File: src/rtl/iir_pkg.sv
// Shared definitions for the sequential direct-form IIR filter:
// FSM state encoding, accumulator width and saturation bounds.
package iir_pkg;

    typedef enum logic [1:0] {
        ST_IDLE = 2'd0,
        ST_MAC  = 2'd1,
        ST_OUT  = 2'd2
    } state_t;

    // Width that holds x<<FRAC plus ORDER full-width products without overflow.
    function automatic int acc_width(input int w, input int order);
        return 2 * w + $clog2(order + 1);
    endfunction

    // Largest W-bit two's-complement value.
    function automatic int sat_max(input int w);
        return (1 << (w - 1)) - 1;
    endfunction

    // Smallest W-bit two's-complement value.
    function automatic int sat_min(input int w);
        return -(1 << (w - 1));
    endfunction

endpackage

File: src/rtl/iir_direct_seq_bw_mult_n.sv
// Combinational signed W x W -> 2W multiplier built from a Baugh-Wooley
// partial-product array (sign-row/column terms inverted, two correction ones).
module bw_mult_n #(
    parameter int W = 8
) (
    input  logic signed [W-1:0]   a,
    input  logic signed [W-1:0]   b,
    output logic signed [2*W-1:0] p
);

    localparam logic [2*W-1:0] ONE  = {{(2*W-1){1'b0}}, 1'b1};
    localparam logic [2*W-1:0] CORR = (ONE << W) | (ONE << (2*W-1));

    logic [2*W-1:0] sum;
    logic           pp;

    // Accumulate every weighted partial product, then add the correction constant
    always_comb begin
        sum = '0;
        pp  = 1'b0;
        for (int i = 0; i < W; i++) begin
            for (int j = 0; j < W; j++) begin
                pp = a[i] & b[j];
                if ((i == W-1) != (j == W-1)) begin
                    pp = ~pp;
                end
                sum = sum + ({{(2*W-1){1'b0}}, pp} << (i + j));
            end
        end
        sum = sum + CORR;
    end

    assign p = sum;

endmodule

File: src/rtl/iir_direct_seq.sv
// Sequential direct-form IIR: y[n] = x[n] + sum_k (a_k * y[n-k]) >>> FRAC,
// one tap per cycle through a single shared multiplier.
// Build option: define IIR_DIRECT_SEQ_SAT_EN to saturate the result to W bits;
// otherwise the result wraps.
// Handshake: a transfer happens on a rising edge where valid and ready are
// both high; out_data is held constant while out_valid is high and out_ready low.
module iir_direct_seq
    import iir_pkg::*;
#(
    parameter int W     = 8,
    parameter int ORDER = 2,
    parameter int FRAC  = W - 2
) (
    input  logic                         clk,
    input  logic                         rst,
    input  logic                         in_valid,
    output logic                         in_ready,
    input  logic [W-1:0]                 in_data,
    output logic                         out_valid,
    input  logic                         out_ready,
    output logic [W-1:0]                 out_data,
    input  logic                         coef_we,
    input  logic [$clog2(ORDER+1)-1:0]   coef_idx,
    input  logic [W-1:0]                 coef_data,
    input  logic                         hist_clr,
    output logic                         busy
);

    localparam int IW = $clog2(ORDER + 1);
    localparam int AW = acc_width(W, ORDER);
`ifdef IIR_DIRECT_SEQ_SAT_EN
    localparam logic signed [AW-1:0] SAT_HI = AW'(sat_max(W));
    localparam logic signed [AW-1:0] SAT_LO = AW'(sat_min(W));
`endif

    state_t                 state;
    state_t                 state_next;
    logic signed [W-1:0]    coef [ORDER];
    logic signed [W-1:0]    hist [ORDER];
    logic [IW-1:0]          tap;
    logic                   last_tap;
    logic signed [AW-1:0]   acc;
    logic signed [AW-1:0]   sum;
    logic signed [W-1:0]    result;
    logic signed [W-1:0]    out_reg;
    logic signed [W-1:0]    mul_a;
    logic signed [W-1:0]    mul_b;
    logic signed [2*W-1:0]  prod;
`ifdef IIR_DIRECT_SEQ_SAT_EN
    logic signed [AW-1:0]   shifted;
`endif

    assign last_tap = (tap == IW'(ORDER - 1));
    assign out_data = out_reg;

    // State register; reset returns to IDLE and abandons any sample in flight
    always_ff @(posedge clk) begin
        if (rst) begin
            state <= ST_IDLE;
        end else begin
            state <= state_next;
        end
    end

    // Next-state and handshake outputs
    always_comb begin
        state_next = state;
        in_ready   = 1'b0;
        out_valid  = 1'b0;
        busy       = 1'b1;
        case (state)
            ST_IDLE: begin
                in_ready = 1'b1;
                busy     = 1'b0;
                if (in_valid) begin
                    state_next = ST_MAC;
                end
            end
            ST_MAC: begin
                if (last_tap) begin
                    state_next = ST_OUT;
                end
            end
            ST_OUT: begin
                out_valid = 1'b1;
                if (out_ready) begin
                    state_next = ST_IDLE;
                end
            end
            default: state_next = ST_IDLE;
        endcase
    end

    // Select coefficient and history word for the current tap
    always_comb begin
        mul_a = '0;
        mul_b = '0;
        for (int i = 0; i < ORDER; i++) begin
            if (tap == IW'(i)) begin
                mul_a = coef[i];
                mul_b = hist[i];
            end
        end
    end

    bw_mult_n #(.W(W)) u_mult (
        .a (mul_a),
        .b (mul_b),
        .p (prod)
    );

    // Accumulate the tap product, then floor-shift and reduce to W bits
    always_comb begin
        sum = acc + {{(AW-2*W){prod[2*W-1]}}, prod};
`ifdef IIR_DIRECT_SEQ_SAT_EN
        shifted = sum >>> FRAC;
        if (shifted > SAT_HI) begin
            result = SAT_HI[W-1:0];
        end else if (shifted < SAT_LO) begin
            result = SAT_LO[W-1:0];
        end else begin
            result = shifted[W-1:0];
        end
`else
        result = W'(sum >>> FRAC);
`endif
    end

    // Coefficients, history and accumulator; configuration only lands in IDLE,
    // so a write coincident with an input transfer is seen by that sample's taps
    always_ff @(posedge clk) begin
        if (rst) begin
            acc     <= '0;
            tap     <= '0;
            out_reg <= '0;
            for (int i = 0; i < ORDER; i++) begin
                coef[i] <= '0;
                hist[i] <= '0;
            end
        end else begin
            case (state)
                ST_IDLE: begin
                    for (int i = 0; i < ORDER; i++) begin
                        if (coef_we && coef_idx == IW'(i + 1)) begin
                            coef[i] <= coef_data;
                        end
                        if (hist_clr) begin
                            hist[i] <= '0;
                        end
                    end
                    if (in_valid) begin
                        acc <= AW'($signed(in_data)) <<< FRAC;
                        tap <= '0;
                    end
                end
                ST_MAC: begin
                    acc <= sum;
                    tap <= tap + IW'(1);
                    if (last_tap) begin
                        out_reg <= result;
                    end
                end
                ST_OUT: begin
                    if (out_ready) begin
                        hist[0] <= out_reg;
                        for (int i = 1; i < ORDER; i++) begin
                            hist[i] <= hist[i-1];
                        end
                    end
                end
                default: ;
            endcase
        end
    end

endmodule

File: config.mk
export PLATFORM = ihp-sg13g2
export DESIGN_NAME = iir_direct_seq
export DESIGN_NICKNAME = d
export VERILOG_FILES = /design/src/rtl/iir_pkg.sv /design/src/rtl/iir_direct_seq_bw_mult_n.sv /design/src/rtl/iir_direct_seq.sv
export SDC_FILE = /design/constraint.sdc
export NUM_CORES = 1
export LEC_CHECK = 0
export ABC_AREA = 1
export BUFFER_PORTS_ARGS = -buffer_cell sg13g2_buf_2
export CAP_MARGIN = 20
export CORE_AREA = 20 20 170 173
export CTS_CLUSTER_SIZE = 8
export DETAILED_ROUTE_END_ITERATION = 10
export DIE_AREA = 0 0 190 193
export HOLD_SLACK_MARGIN = 0.12
export PLACE_DENSITY = 0.72
export SYNTH_ARGS = -nofsm -noshare
export SYNTH_HDL_FRONTEND = slang
export SYNTH_HIERARCHICAL = 1
export SYNTH_SLANG_ARGS = --single-unit
File: constraint.sdc
create_clock -name clk -period 9.25 [get_ports clk]
set_clock_uncertainty 0.2 [all_clocks]
set_input_delay 0.4625 -clock clk [delete_from_list [all_inputs] [get_ports clk]]
set_output_delay 0.4625 -clock clk [all_outputs]
set_load 0.03 [all_outputs]
==> flow_metrics.env, run 1 <==
export IMPL_first_pass_iters=4
export IMPL_ir_worst_vdd_mv=0.929
export IMPL_power_density_nw_per_um2=68.0
export IMPL_fin_util_pct=50.9
export IMPL_synth_area_sq_um=9680
export IMPL_cp_end_kind="register"
export IMPL_track_usage_pct=6.59
export IMPL_reg2regPathDepth=36
export IMPL_ys_warn_count=4
export IMPL_slew_viol_final=0
export IMPL_dp_slack_ps=5210
export IMPL_hold_start="hist[0][4]"
export IMPL_max_cap_violations=0
export IMPL_syn_avg_cell_area_sq_um=12.3
export IMPL_holdWs_ps=114
export IMPL_cp_arrival_ps=4040
export IMPL_violations="fanout limit"
export IMPL_path_buf_inv=7
export IMPL_htreeDepth=4
export IMPL_grt_pass1_wl_um=28500
export IMPL_cts_made_buffers=17
export IMPL_use_metal3_pct=9.91
export IMPL_setup_tns_ps=0
export IMPL_cts_tree="built"
export IMPL_critPathSlowestCell="o21ai_1"
export IMPL_finalCritPeriodShare_pct=44.0
export IMPL_hold_class="reg -> reg"
export IMPL_leakage_nw=734
export IMPL_drv_fanout=1
export IMPL_cp_top_family="simple AND/OR/NAND/NOR gates"
export IMPL_syn_inst=790
export IMPL_vias_per_cell=5.33
export IMPL_die_height_um=193
export IMPL_vias=4943
export IMPL_cts_resized=0
export IMPL_clock_root_buffer="buf_8"
export IMPL_grt_busiest_layer="Metal2"
export IMPL_rows=39
export IMPL_finalHoldViolCount=0
export IMPL_worstPathRequired_ps=9220
export IMPL_wl_um=17400
export IMPL_grt_pass1_vias=4933
export IMPL_drive_above_1_share_pct=12.1
export IMPL_status="complete, but fails checks"
export IMPL_clock_path_buffers=2
export IMPL_grt_ovfl_total=0
export IMPL_top_level_ports=35
export IMPL_whs_path_depth=2
export IMPL_worst_pin_slew_ps=510
export IMPL_antennaDiodeCount=0
export IMPL_use_metal4_pct=0
export IMPL_setup_ws_ps=5180
export IMPL_design_die_area_sq_um=36700
export IMPL_hold_path_endpoint="hist[0][4]"
export IMPL_port_buffers=34
export IMPL_setup_viol=0
export IMPL_relSlewSlack_pct=79.7
export IMPL_die_x_um=190
export IMPL_area_growth_pct=16.1
export IMPL_routedWlPerCell_um=18.8
export IMPL_clock_fmax_mhz=246
export IMPL_nWellTaps=0
export IMPL_critPathLaunchType="register"
export IMPL_core_region_area_sq_um=22100
export IMPL_antenna_found_initial=0
export IMPL_timing_rr_end="acc[13]"
export IMPL_rsz0062_at_grt="false"
export IMPL_total_power_w=0.000764
export IMPL_grtUsagemetal2_pct=17.4
export IMPL_crit_fanout=8
export IMPL_place_congestion=0.493
export IMPL_drtAntennaViolNets=0
export IMPL_reg2reg_from="tap[0]"
export IMPL_cpPeakStageDelay_ps=410
export IMPL_clk_pin_slew_ps=30
export IMPL_cts_sinks=58
export IMPL_drc=0
export IMPL_initial_core_util_pct=43.8
export IMPL_crit_type="reg -> reg"
export IMPL_clk_latency_ps=290
export IMPL_fin_nets=947
export IMPL_first_iter_violations=218
export IMPL_fin_crit_ps=4070
export IMPL_grt_max_degree=17
export IMPL_dp_hpwl_um=13600
export IMPL_reg2reg_slack_ps=5180
layer usage:
layer	wire length, um	part of all wire, %
Metal5	0	0
Metal4	582	3.3
Metal3	7030	40
Metal2	9820	56
worst max-delay path by stage:
stage | cells after the start | to | start
after floorplan | 32 | acc[13] | tap[0]
after global placement | 31 | acc[11] | tap[0]
after detailed placement | 31 | acc[11] | tap[0]
after CTS | 31 | acc[11] | tap[0]
after global routing | 35 | acc[13] | tap[0]
final | 36 | acc[13] | tap[0]
tightest hold or removal path, delay by kind of cell, from the launching register on:
| kind | cells | cell delay [ps] |
|---|---|---|
| AO/OA/AOI/OAI | 1 | 60 |
| buffers and inverters | 1 | 40 |
| flip-flops | 1 | 180 |
timing repair:
action / in CTS / in global routing
setup buffers: 0 / 0
hold endpoints to repair: 24 / 0
hold buffers: 27 / 0
flip-flops by register name, indices dropped and copies added, names as in the netlist:
signal	cells
acc	14
coef	16
hist	16
out_data	8
state	2
tap	2
final cells by class:
class                   instances  area [sq um]
fillers                      1331         10800
inverters                      93           512
clock inverters                 6          32.7
clock buffers                  17           749
multi-input cells             605          5720
tie cells                      58           421
repair buffers                 90           960
flip-flops and latches         58          2840
per-stage QoR:
stage,cells,instance area [sq um]
after detailed placement,877,10000
after global placement,877,10000
after CTS,927,11200
after global routing,927,11200
after floorplan,847,10100
final,927,11200
power breakdown:
part | total (W) | internal [W] | switching (W)
Combinational | 0.0000524 | 0.0000189 | 0.0000334
Sequential | 0.000356 | 0.000352 | 0.00000444
Clock | 0.000355 | 0.000260 | 0.0000949
cell usage in the layout, fill, tap and decap left out:
cell           instances
and2_1                 8
nand3b_1               3
or2_1                  3
nand3_1               31
a21o_1                 3
dlygate4sd3_1         27
o21ai_1               77
nand2b_2               3
inv_1                 96
buf_8                  1
nor2b_2                2
a22oi_1                2
a21oi_2                5
nor2_1                54
nand2_2               45
nor2b_1               14
a21oi_1               67
nor2_2                 3
dfrbpq_1              58
xor2_1                43
buf_1                 29
nand2_1              176
xnor2_1               47
buf_16                16
nor3_1                 4
inv_2                  3
buf_2                 34
tiehi                 58
nand2b_1              15
No activity file was read; power rests on OpenSTA's default activity.
==> inputs of run 2 (changes only) <==
--- a/config.mk
+++ b/config.mk
@@ -5,15 +5,15 @@
 export SDC_FILE = /design/constraint.sdc
 export NUM_CORES = 1
 export LEC_CHECK = 0
-export ABC_AREA = 1
+export ABC_AREA = 0
 export BUFFER_PORTS_ARGS = -buffer_cell sg13g2_buf_2
 export CAP_MARGIN = 20
-export CORE_AREA = 20 20 170 173
+export CORE_AREA = 20 20 177 180
 export CTS_CLUSTER_SIZE = 8
 export DETAILED_ROUTE_END_ITERATION = 10
-export DIE_AREA = 0 0 190 193
+export DIE_AREA = 0 0 197 200
 export HOLD_SLACK_MARGIN = 0.12
-export PLACE_DENSITY = 0.72
+export PLACE_DENSITY = 0.75
 export SYNTH_ARGS = -nofsm -noshare
 export SYNTH_HDL_FRONTEND = slang
 export SYNTH_HIERARCHICAL = 1
==> constraint.sdc (replaced) <==
create_clock -name clk -period 3.35 [get_ports clk]
set_clock_uncertainty 0.2 [all_clocks]
set_input_delay 0.1675 -clock clk [delete_from_list [all_inputs] [get_ports clk]]
set_output_delay 0.1675 -clock clk [all_outputs]
set_load 0.03 [all_outputs]
==> flow_metrics.env, run 2 <==
export IMPL_cp_common_cell="o21ai_1"
export IMPL_finalHoldViolCount=0
export IMPL_hold_class="reg -> reg"
export IMPL_multi_input_comb_area_sq_um=7340
export IMPL_cp_arrival_ps=3970
export IMPL_leakage_nw=681
export IMPL_max_cap_violations=0
export IMPL_first_pass_iters=5
export IMPL_setup_ws_ps=-651
export IMPL_status="complete, but fails checks"
export IMPL_reg_top3="coef (16), hist (16), acc (14)"
export IMPL_syn_avg_cell_area_sq_um=12.9
export IMPL_crit_type="reg -> reg"
export IMPL_clock_root_buffer="buf_8"
export IMPL_total_power_w=0.00219
export IMPL_dp_slack_ps=-470
export IMPL_cts_sinks=58
export IMPL_drc=0
export IMPL_design_die_area_sq_um=39400
export IMPL_power_density_nw_per_um2=145
export IMPL_htreeDepth=4
export IMPL_syn_inst=831
export IMPL_relSlewSlack_pct=75.7
export IMPL_clk_pin_slew_ps=30
export IMPL_cts_tree="built"
export IMPL_first_iter_violations=437
export IMPL_fin_crit_ps=4000
export IMPL_grt_pass1_vias=6905
export IMPL_finalCritPeriodShare_pct=119
export IMPL_die_height_um=200
export IMPL_critPathLaunchType="register"
export IMPL_vias_per_cell=5.75
export IMPL_violations="fanout limit, setup timing"
export IMPL_clock_path_buffers=2
export IMPL_place_congestion=0.500
export IMPL_initial_core_util_pct=44.1
export IMPL_core_region_area_sq_um=24300
export IMPL_drtAntennaViolNets=0
export IMPL_track_usage_pct=8.77
export IMPL_routedWlPerCell_um=21.0
export IMPL_area_growth_pct=42.0
export IMPL_drive_above_1_share_pct=15.7
export IMPL_cp_end_kind="register"
export IMPL_worstPathRequired_ps=3320
export IMPL_cpPeakStageDelay_ps=200
export IMPL_ys_warn_count=4
export IMPL_worst_pin_slew_ps=609
export IMPL_setup_viol=16
export IMPL_die_x_um=197
export IMPL_ir_worst_vdd_mv=5.88
export IMPL_final_common_cell="buf_1"
export IMPL_top_level_ports=35
export IMPL_whs_path_depth=2
export IMPL_mostFrequentLayoutCells="buf_1, nand2_1, buf_2"
export IMPL_cts_made_buffers=17
export IMPL_wl_um=26700
export IMPL_antennaDiodeCount=0
export IMPL_nWellTaps=0
export IMPL_rsz0062_at_grt="true"
export IMPL_drv_fanout=1
export IMPL_setup_tns_ps=-6710
export IMPL_clock_fmax_mhz=250
export IMPL_rows=41
export IMPL_reg2regPathDepth=29
export IMPL_clk_latency_ps=300
export IMPL_grt_pass1_wl_um=41100
export IMPL_crit_fanout=8
export IMPL_synth_area_sq_um=10700
export IMPL_fillerInstances=1207
export IMPL_slew_viol_final=0
export IMPL_grt_max_degree=17
export IMPL_fin_nets=1291
export IMPL_vias=7309
export IMPL_critPathSlowestCell="xor2_1"
export IMPL_antenna_found_initial=0
export IMPL_port_buffers=34
export IMPL_grt_ovfl_total=0
export IMPL_dp_hpwl_um=18300
export IMPL_seq_area_sq_um=2840
-- run 2: final timing paths --
kind	end	start	slack, ps
worst min-delay path	hist[0][4]	out_data[4]	130
worst min register to register	hist[0][4]	out_data[4]	130
worst max register to register	out_data[6]	tap[0]	-650
worst max-delay path	out_data[6]	tap[0]	-650
-- run 2: power breakdown --
group	internal, W	switching (W)	total (W)
Combinational	0.0000982	0.000116	0.000214
Sequential	0.000966	0.0000180	0.000984
Clock	0.000718	0.000278	0.000996
-- run 2: layout make-up --
cell class / instances / share of cell area (%)
Inverter: 45 / 1.63
Multi-Input combinational cell: 679 / 48.3
Tie cell: 58 / 2.77
Clock inverter: 6 / 0.215
Timing Repair Buffer: 408 / 23.4
Sequential cell: 58 / 18.7
Clock buffer: 17 / 4.94
-- run 2: worst max-delay path, delay by kind of cell, from the launching register on --
kind / cells / cell delay, ps
AOI/OAI and AO/OA: 10 / 1430
and+or+nand+nor: 7 / 740
xor gates and xnor gates: 5 / 720
buffers and inverters: 7 / 610
DFF: 1 / 190
-- run 2: what timing repair did --
action | 4_1_cts | 5_1_grt
hold buffers | 20 | 0
setup buffers | 64 | 26
endpoints found under the setup margin | 12 | 18
pin swaps | 46 | 39
resized for setup | 48 | 40
hold endpoints to repair | 38 | 0
-- run 2: per-layer routing --
layer	GRT usage (%)	routed length [um]
Metal2	24.0	14300
Metal3	12.3	10200
Metal4	0.263	2170
Metal5	0	48
-- run 2: metrics by stage --
stage          util, %  hold slack (ps)  cells  area, sq um
2_1_floorplan        -             89.3    888        11200
3_3_place_gp      54.2              113   1157        13200
3_5_place_dp      54.2              121   1157        13200
4_1_cts           61.5              128   1255        14900
5_1_grt           62.6              151   1271        15200
6_report          62.6              130   1271        15200
==> inputs of run 3 (changes only) <==
--- a/config.mk
+++ b/config.mk
@@ -8,12 +8,12 @@
 export ABC_AREA = 0
 export BUFFER_PORTS_ARGS = -buffer_cell sg13g2_buf_2
 export CAP_MARGIN = 20
-export CORE_AREA = 20 20 177 180
+export CORE_AREA = 20 20 162 165
 export CTS_CLUSTER_SIZE = 8
 export DETAILED_ROUTE_END_ITERATION = 10
-export DIE_AREA = 0 0 197 200
+export DIE_AREA = 0 0 182 185
 export HOLD_SLACK_MARGIN = 0.12
-export PLACE_DENSITY = 0.75
+export PLACE_DENSITY = 0.87
 export SYNTH_ARGS = -nofsm -noshare
 export SYNTH_HDL_FRONTEND = slang
 export SYNTH_HIERARCHICAL = 1
==> constraint.sdc (replaced) <==
create_clock -name clk -period 3.35 [get_ports clk]
set_clock_uncertainty 0.2 [all_clocks]
set_input_delay 0.1675 -clock clk [delete_from_list [all_inputs] [get_ports clk]]
set_output_delay 0.1675 -clock clk [all_outputs]
set_load 0.02 [all_outputs]
==> flow_metrics.env, run 3 (same netlist as run 2, synthesis figures left out) <==
export IMPL_status="complete, but fails checks"
export IMPL_violations="fanout limit, setup timing"
export IMPL_holdWs_ps=190
export IMPL_ir_worst_vdd_mv=4.36
export IMPL_multi_input_comb_area_sq_um=7360
export IMPL_setup_viol=18
export IMPL_cp_arrival_ps=4630
export IMPL_mostFrequentLayoutCells="buf_1, nand2_1, o21ai_1"
export IMPL_die_x_um=182
export IMPL_top_level_ports=35
export IMPL_design_die_area_sq_um=33700
export IMPL_track_usage_pct=16.5
export IMPL_critPathLaunchType="register"
export IMPL_whs_path_depth=2
export IMPL_leakage_nw=456
export IMPL_critPathSlowestCell="dfrbpq_2"
export IMPL_cp_end_kind="register"
export IMPL_drc=0
export IMPL_seq_area_sq_um=2840
export IMPL_cts_made_buffers=17
export IMPL_clk_latency_ps=310
export IMPL_nWellTaps=0
export IMPL_routedWlPerCell_um=39.1
export IMPL_hold_class="reg -> reg"
export IMPL_first_iter_violations=1910
export IMPL_fillerInstances=584
export IMPL_finalHoldViolCount=0
export IMPL_total_power_w=0.00231
export IMPL_die_height_um=185
export IMPL_cp_common_cell="buf_1"
export IMPL_vias=9975
export IMPL_grt_ovfl_total=0
export IMPL_placed_cells=1152
export IMPL_relSlewSlack_pct=71.9
export IMPL_fin_nets=1293
export IMPL_grt_pass1_wl_um=61700
export IMPL_fin_crit_ps=4670
export IMPL_port_buffers=34
export IMPL_cpPeakStageDelay_ps=250
export IMPL_timing_rr_end="acc[12]"
export IMPL_slew_viol_final=0
export IMPL_initial_core_util_pct=54.0
export IMPL_grt_max_degree=17
export IMPL_clock_path_buffers=2
export IMPL_drv_fanout=1
export IMPL_rsz0062_at_grt="true"
export IMPL_cts_sinks=58
export IMPL_setup_ws_ps=-1320
export IMPL_wl_um=49800
export IMPL_reg_top3="coef (16), hist (16), acc (14)"
export IMPL_crit_type="reg -> reg"
export IMPL_area_growth_pct=42.8
export IMPL_placed_cell_area_sq_um=13100
export IMPL_place_congestion=0.491
export IMPL_antennaDiodeCount=0
export IMPL_reg2reg_slack_ps=-1320
export IMPL_antenna_found_initial=0
export IMPL_clock_root_buffer="buf_8"
export IMPL_crit_fanout=8
export IMPL_stdcell_count=1273
export IMPL_vias_per_cell=7.84
export IMPL_clock_fmax_mhz=214
export IMPL_power_density_nw_per_um2=152
export IMPL_drive_above_1_share_pct=15.8
export IMPL_dp_hpwl_um=19500
export IMPL_worstPathRequired_ps=3300
export IMPL_rows=37
export IMPL_htreeDepth=4
export IMPL_cts_tree="built"
export IMPL_finalCritPeriodShare_pct=140
export IMPL_clk_pin_slew_ps=30
export IMPL_dp_slack_ps=-572
export IMPL_hold_start="acc[11]"
export IMPL_first_pass_iters=7
export IMPL_worst_pin_slew_ps=704
export IMPL_final_common_cell="buf_1"
export IMPL_max_cap_violations=0
export IMPL_grt_pass1_vias=8370
export IMPL_drtAntennaViolNets=0
export IMPL_reg2reg_from="tap[0]"
export IMPL_hold_path_endpoint="acc[11]"
export IMPL_core_region_area_sq_um=19800
export IMPL_postLayoutCellArea_sq_um=15300
export IMPL_reg2regPathDepth=30
==> run 3: cell types whose count changed in the layout (fill, tap and decap cells not counted), moves of 4 or more <==
cell     delta
buf_2       -7
nand2_1     +4
a21oi_1     -5
nand2_2     -4
a21oi_2     +5
==> run 3: stage by stage <==
| stage | setup TNS, ps | utilization (%) |
|---|---|---|
| 6_report | -16410 | 77.1 |
| 3_3_place_gp | -2680 | 65.9 |
| 5_1_grt | -17170 | 77.1 |
| 3_5_place_dp | -4560 | 65.9 |
| 4_1_cts | -5770 | 74.4 |
| 2_1_floorplan | -667 | - |
==> run 3: power breakdown <==
group	internal, W	total, W	switching (W)
Combinational	0.0000988	0.000255	0.000156
Clock	0.000720	0.00107	0.000350
Sequential	0.000966	0.000989	0.0000233
==> run 3: critical path, delay by kind of cell, from the launching register on <==
kind / cells / cell delay (ps)
AO/OA/AOI/OAI: 3 / 330
XOR/XNOR: 6 / 1170
buffers and inverters: 9 / 1000
flip-flops: 1 / 250
AND/OR/NAND/NOR: 12 / 1570
==> run 3: timing repair <==
item,CTS,global route
pin swaps,44,78
endpoints found under the hold margin,35,0
setup endpoints to repair,16,18
setup buffers,43,38
resized for setup,46,56
hold buffers,21,0
==> run 3: layout make-up <==
class | count | share of cell area (%)
flip-flops and latches | 58 | 18.6
clock buffers | 17 | 4.91
tie cells | 58 | 2.76
clock inverters | 6 | 0.214
multi-input cells | 679 | 48.2
inverters | 45 | 1.62
repair buffers | 410 | 23.7
==> run 3: how the worst max path moves through the flow <==
stage / start / end / slack [ps]
2_1_floorplan: tap[0] / acc[13] / -230
5_1_grt: tap[0] / acc[12] / -1360
3_5_place_dp: tap[0] / acc[13] / -570
6_report: tap[0] / acc[12] / -1320
4_1_cts: tap[0] / out_data[6] / -540
3_3_place_gp: tap[0] / acc[13] / -340
==> run 3: routing by layer <==
layer	GRT usage, %	wire [um]
Metal2	41.8	17400
Metal3	18.8	16100
Metal4	9.16	15300
Metal5	0.434	1030
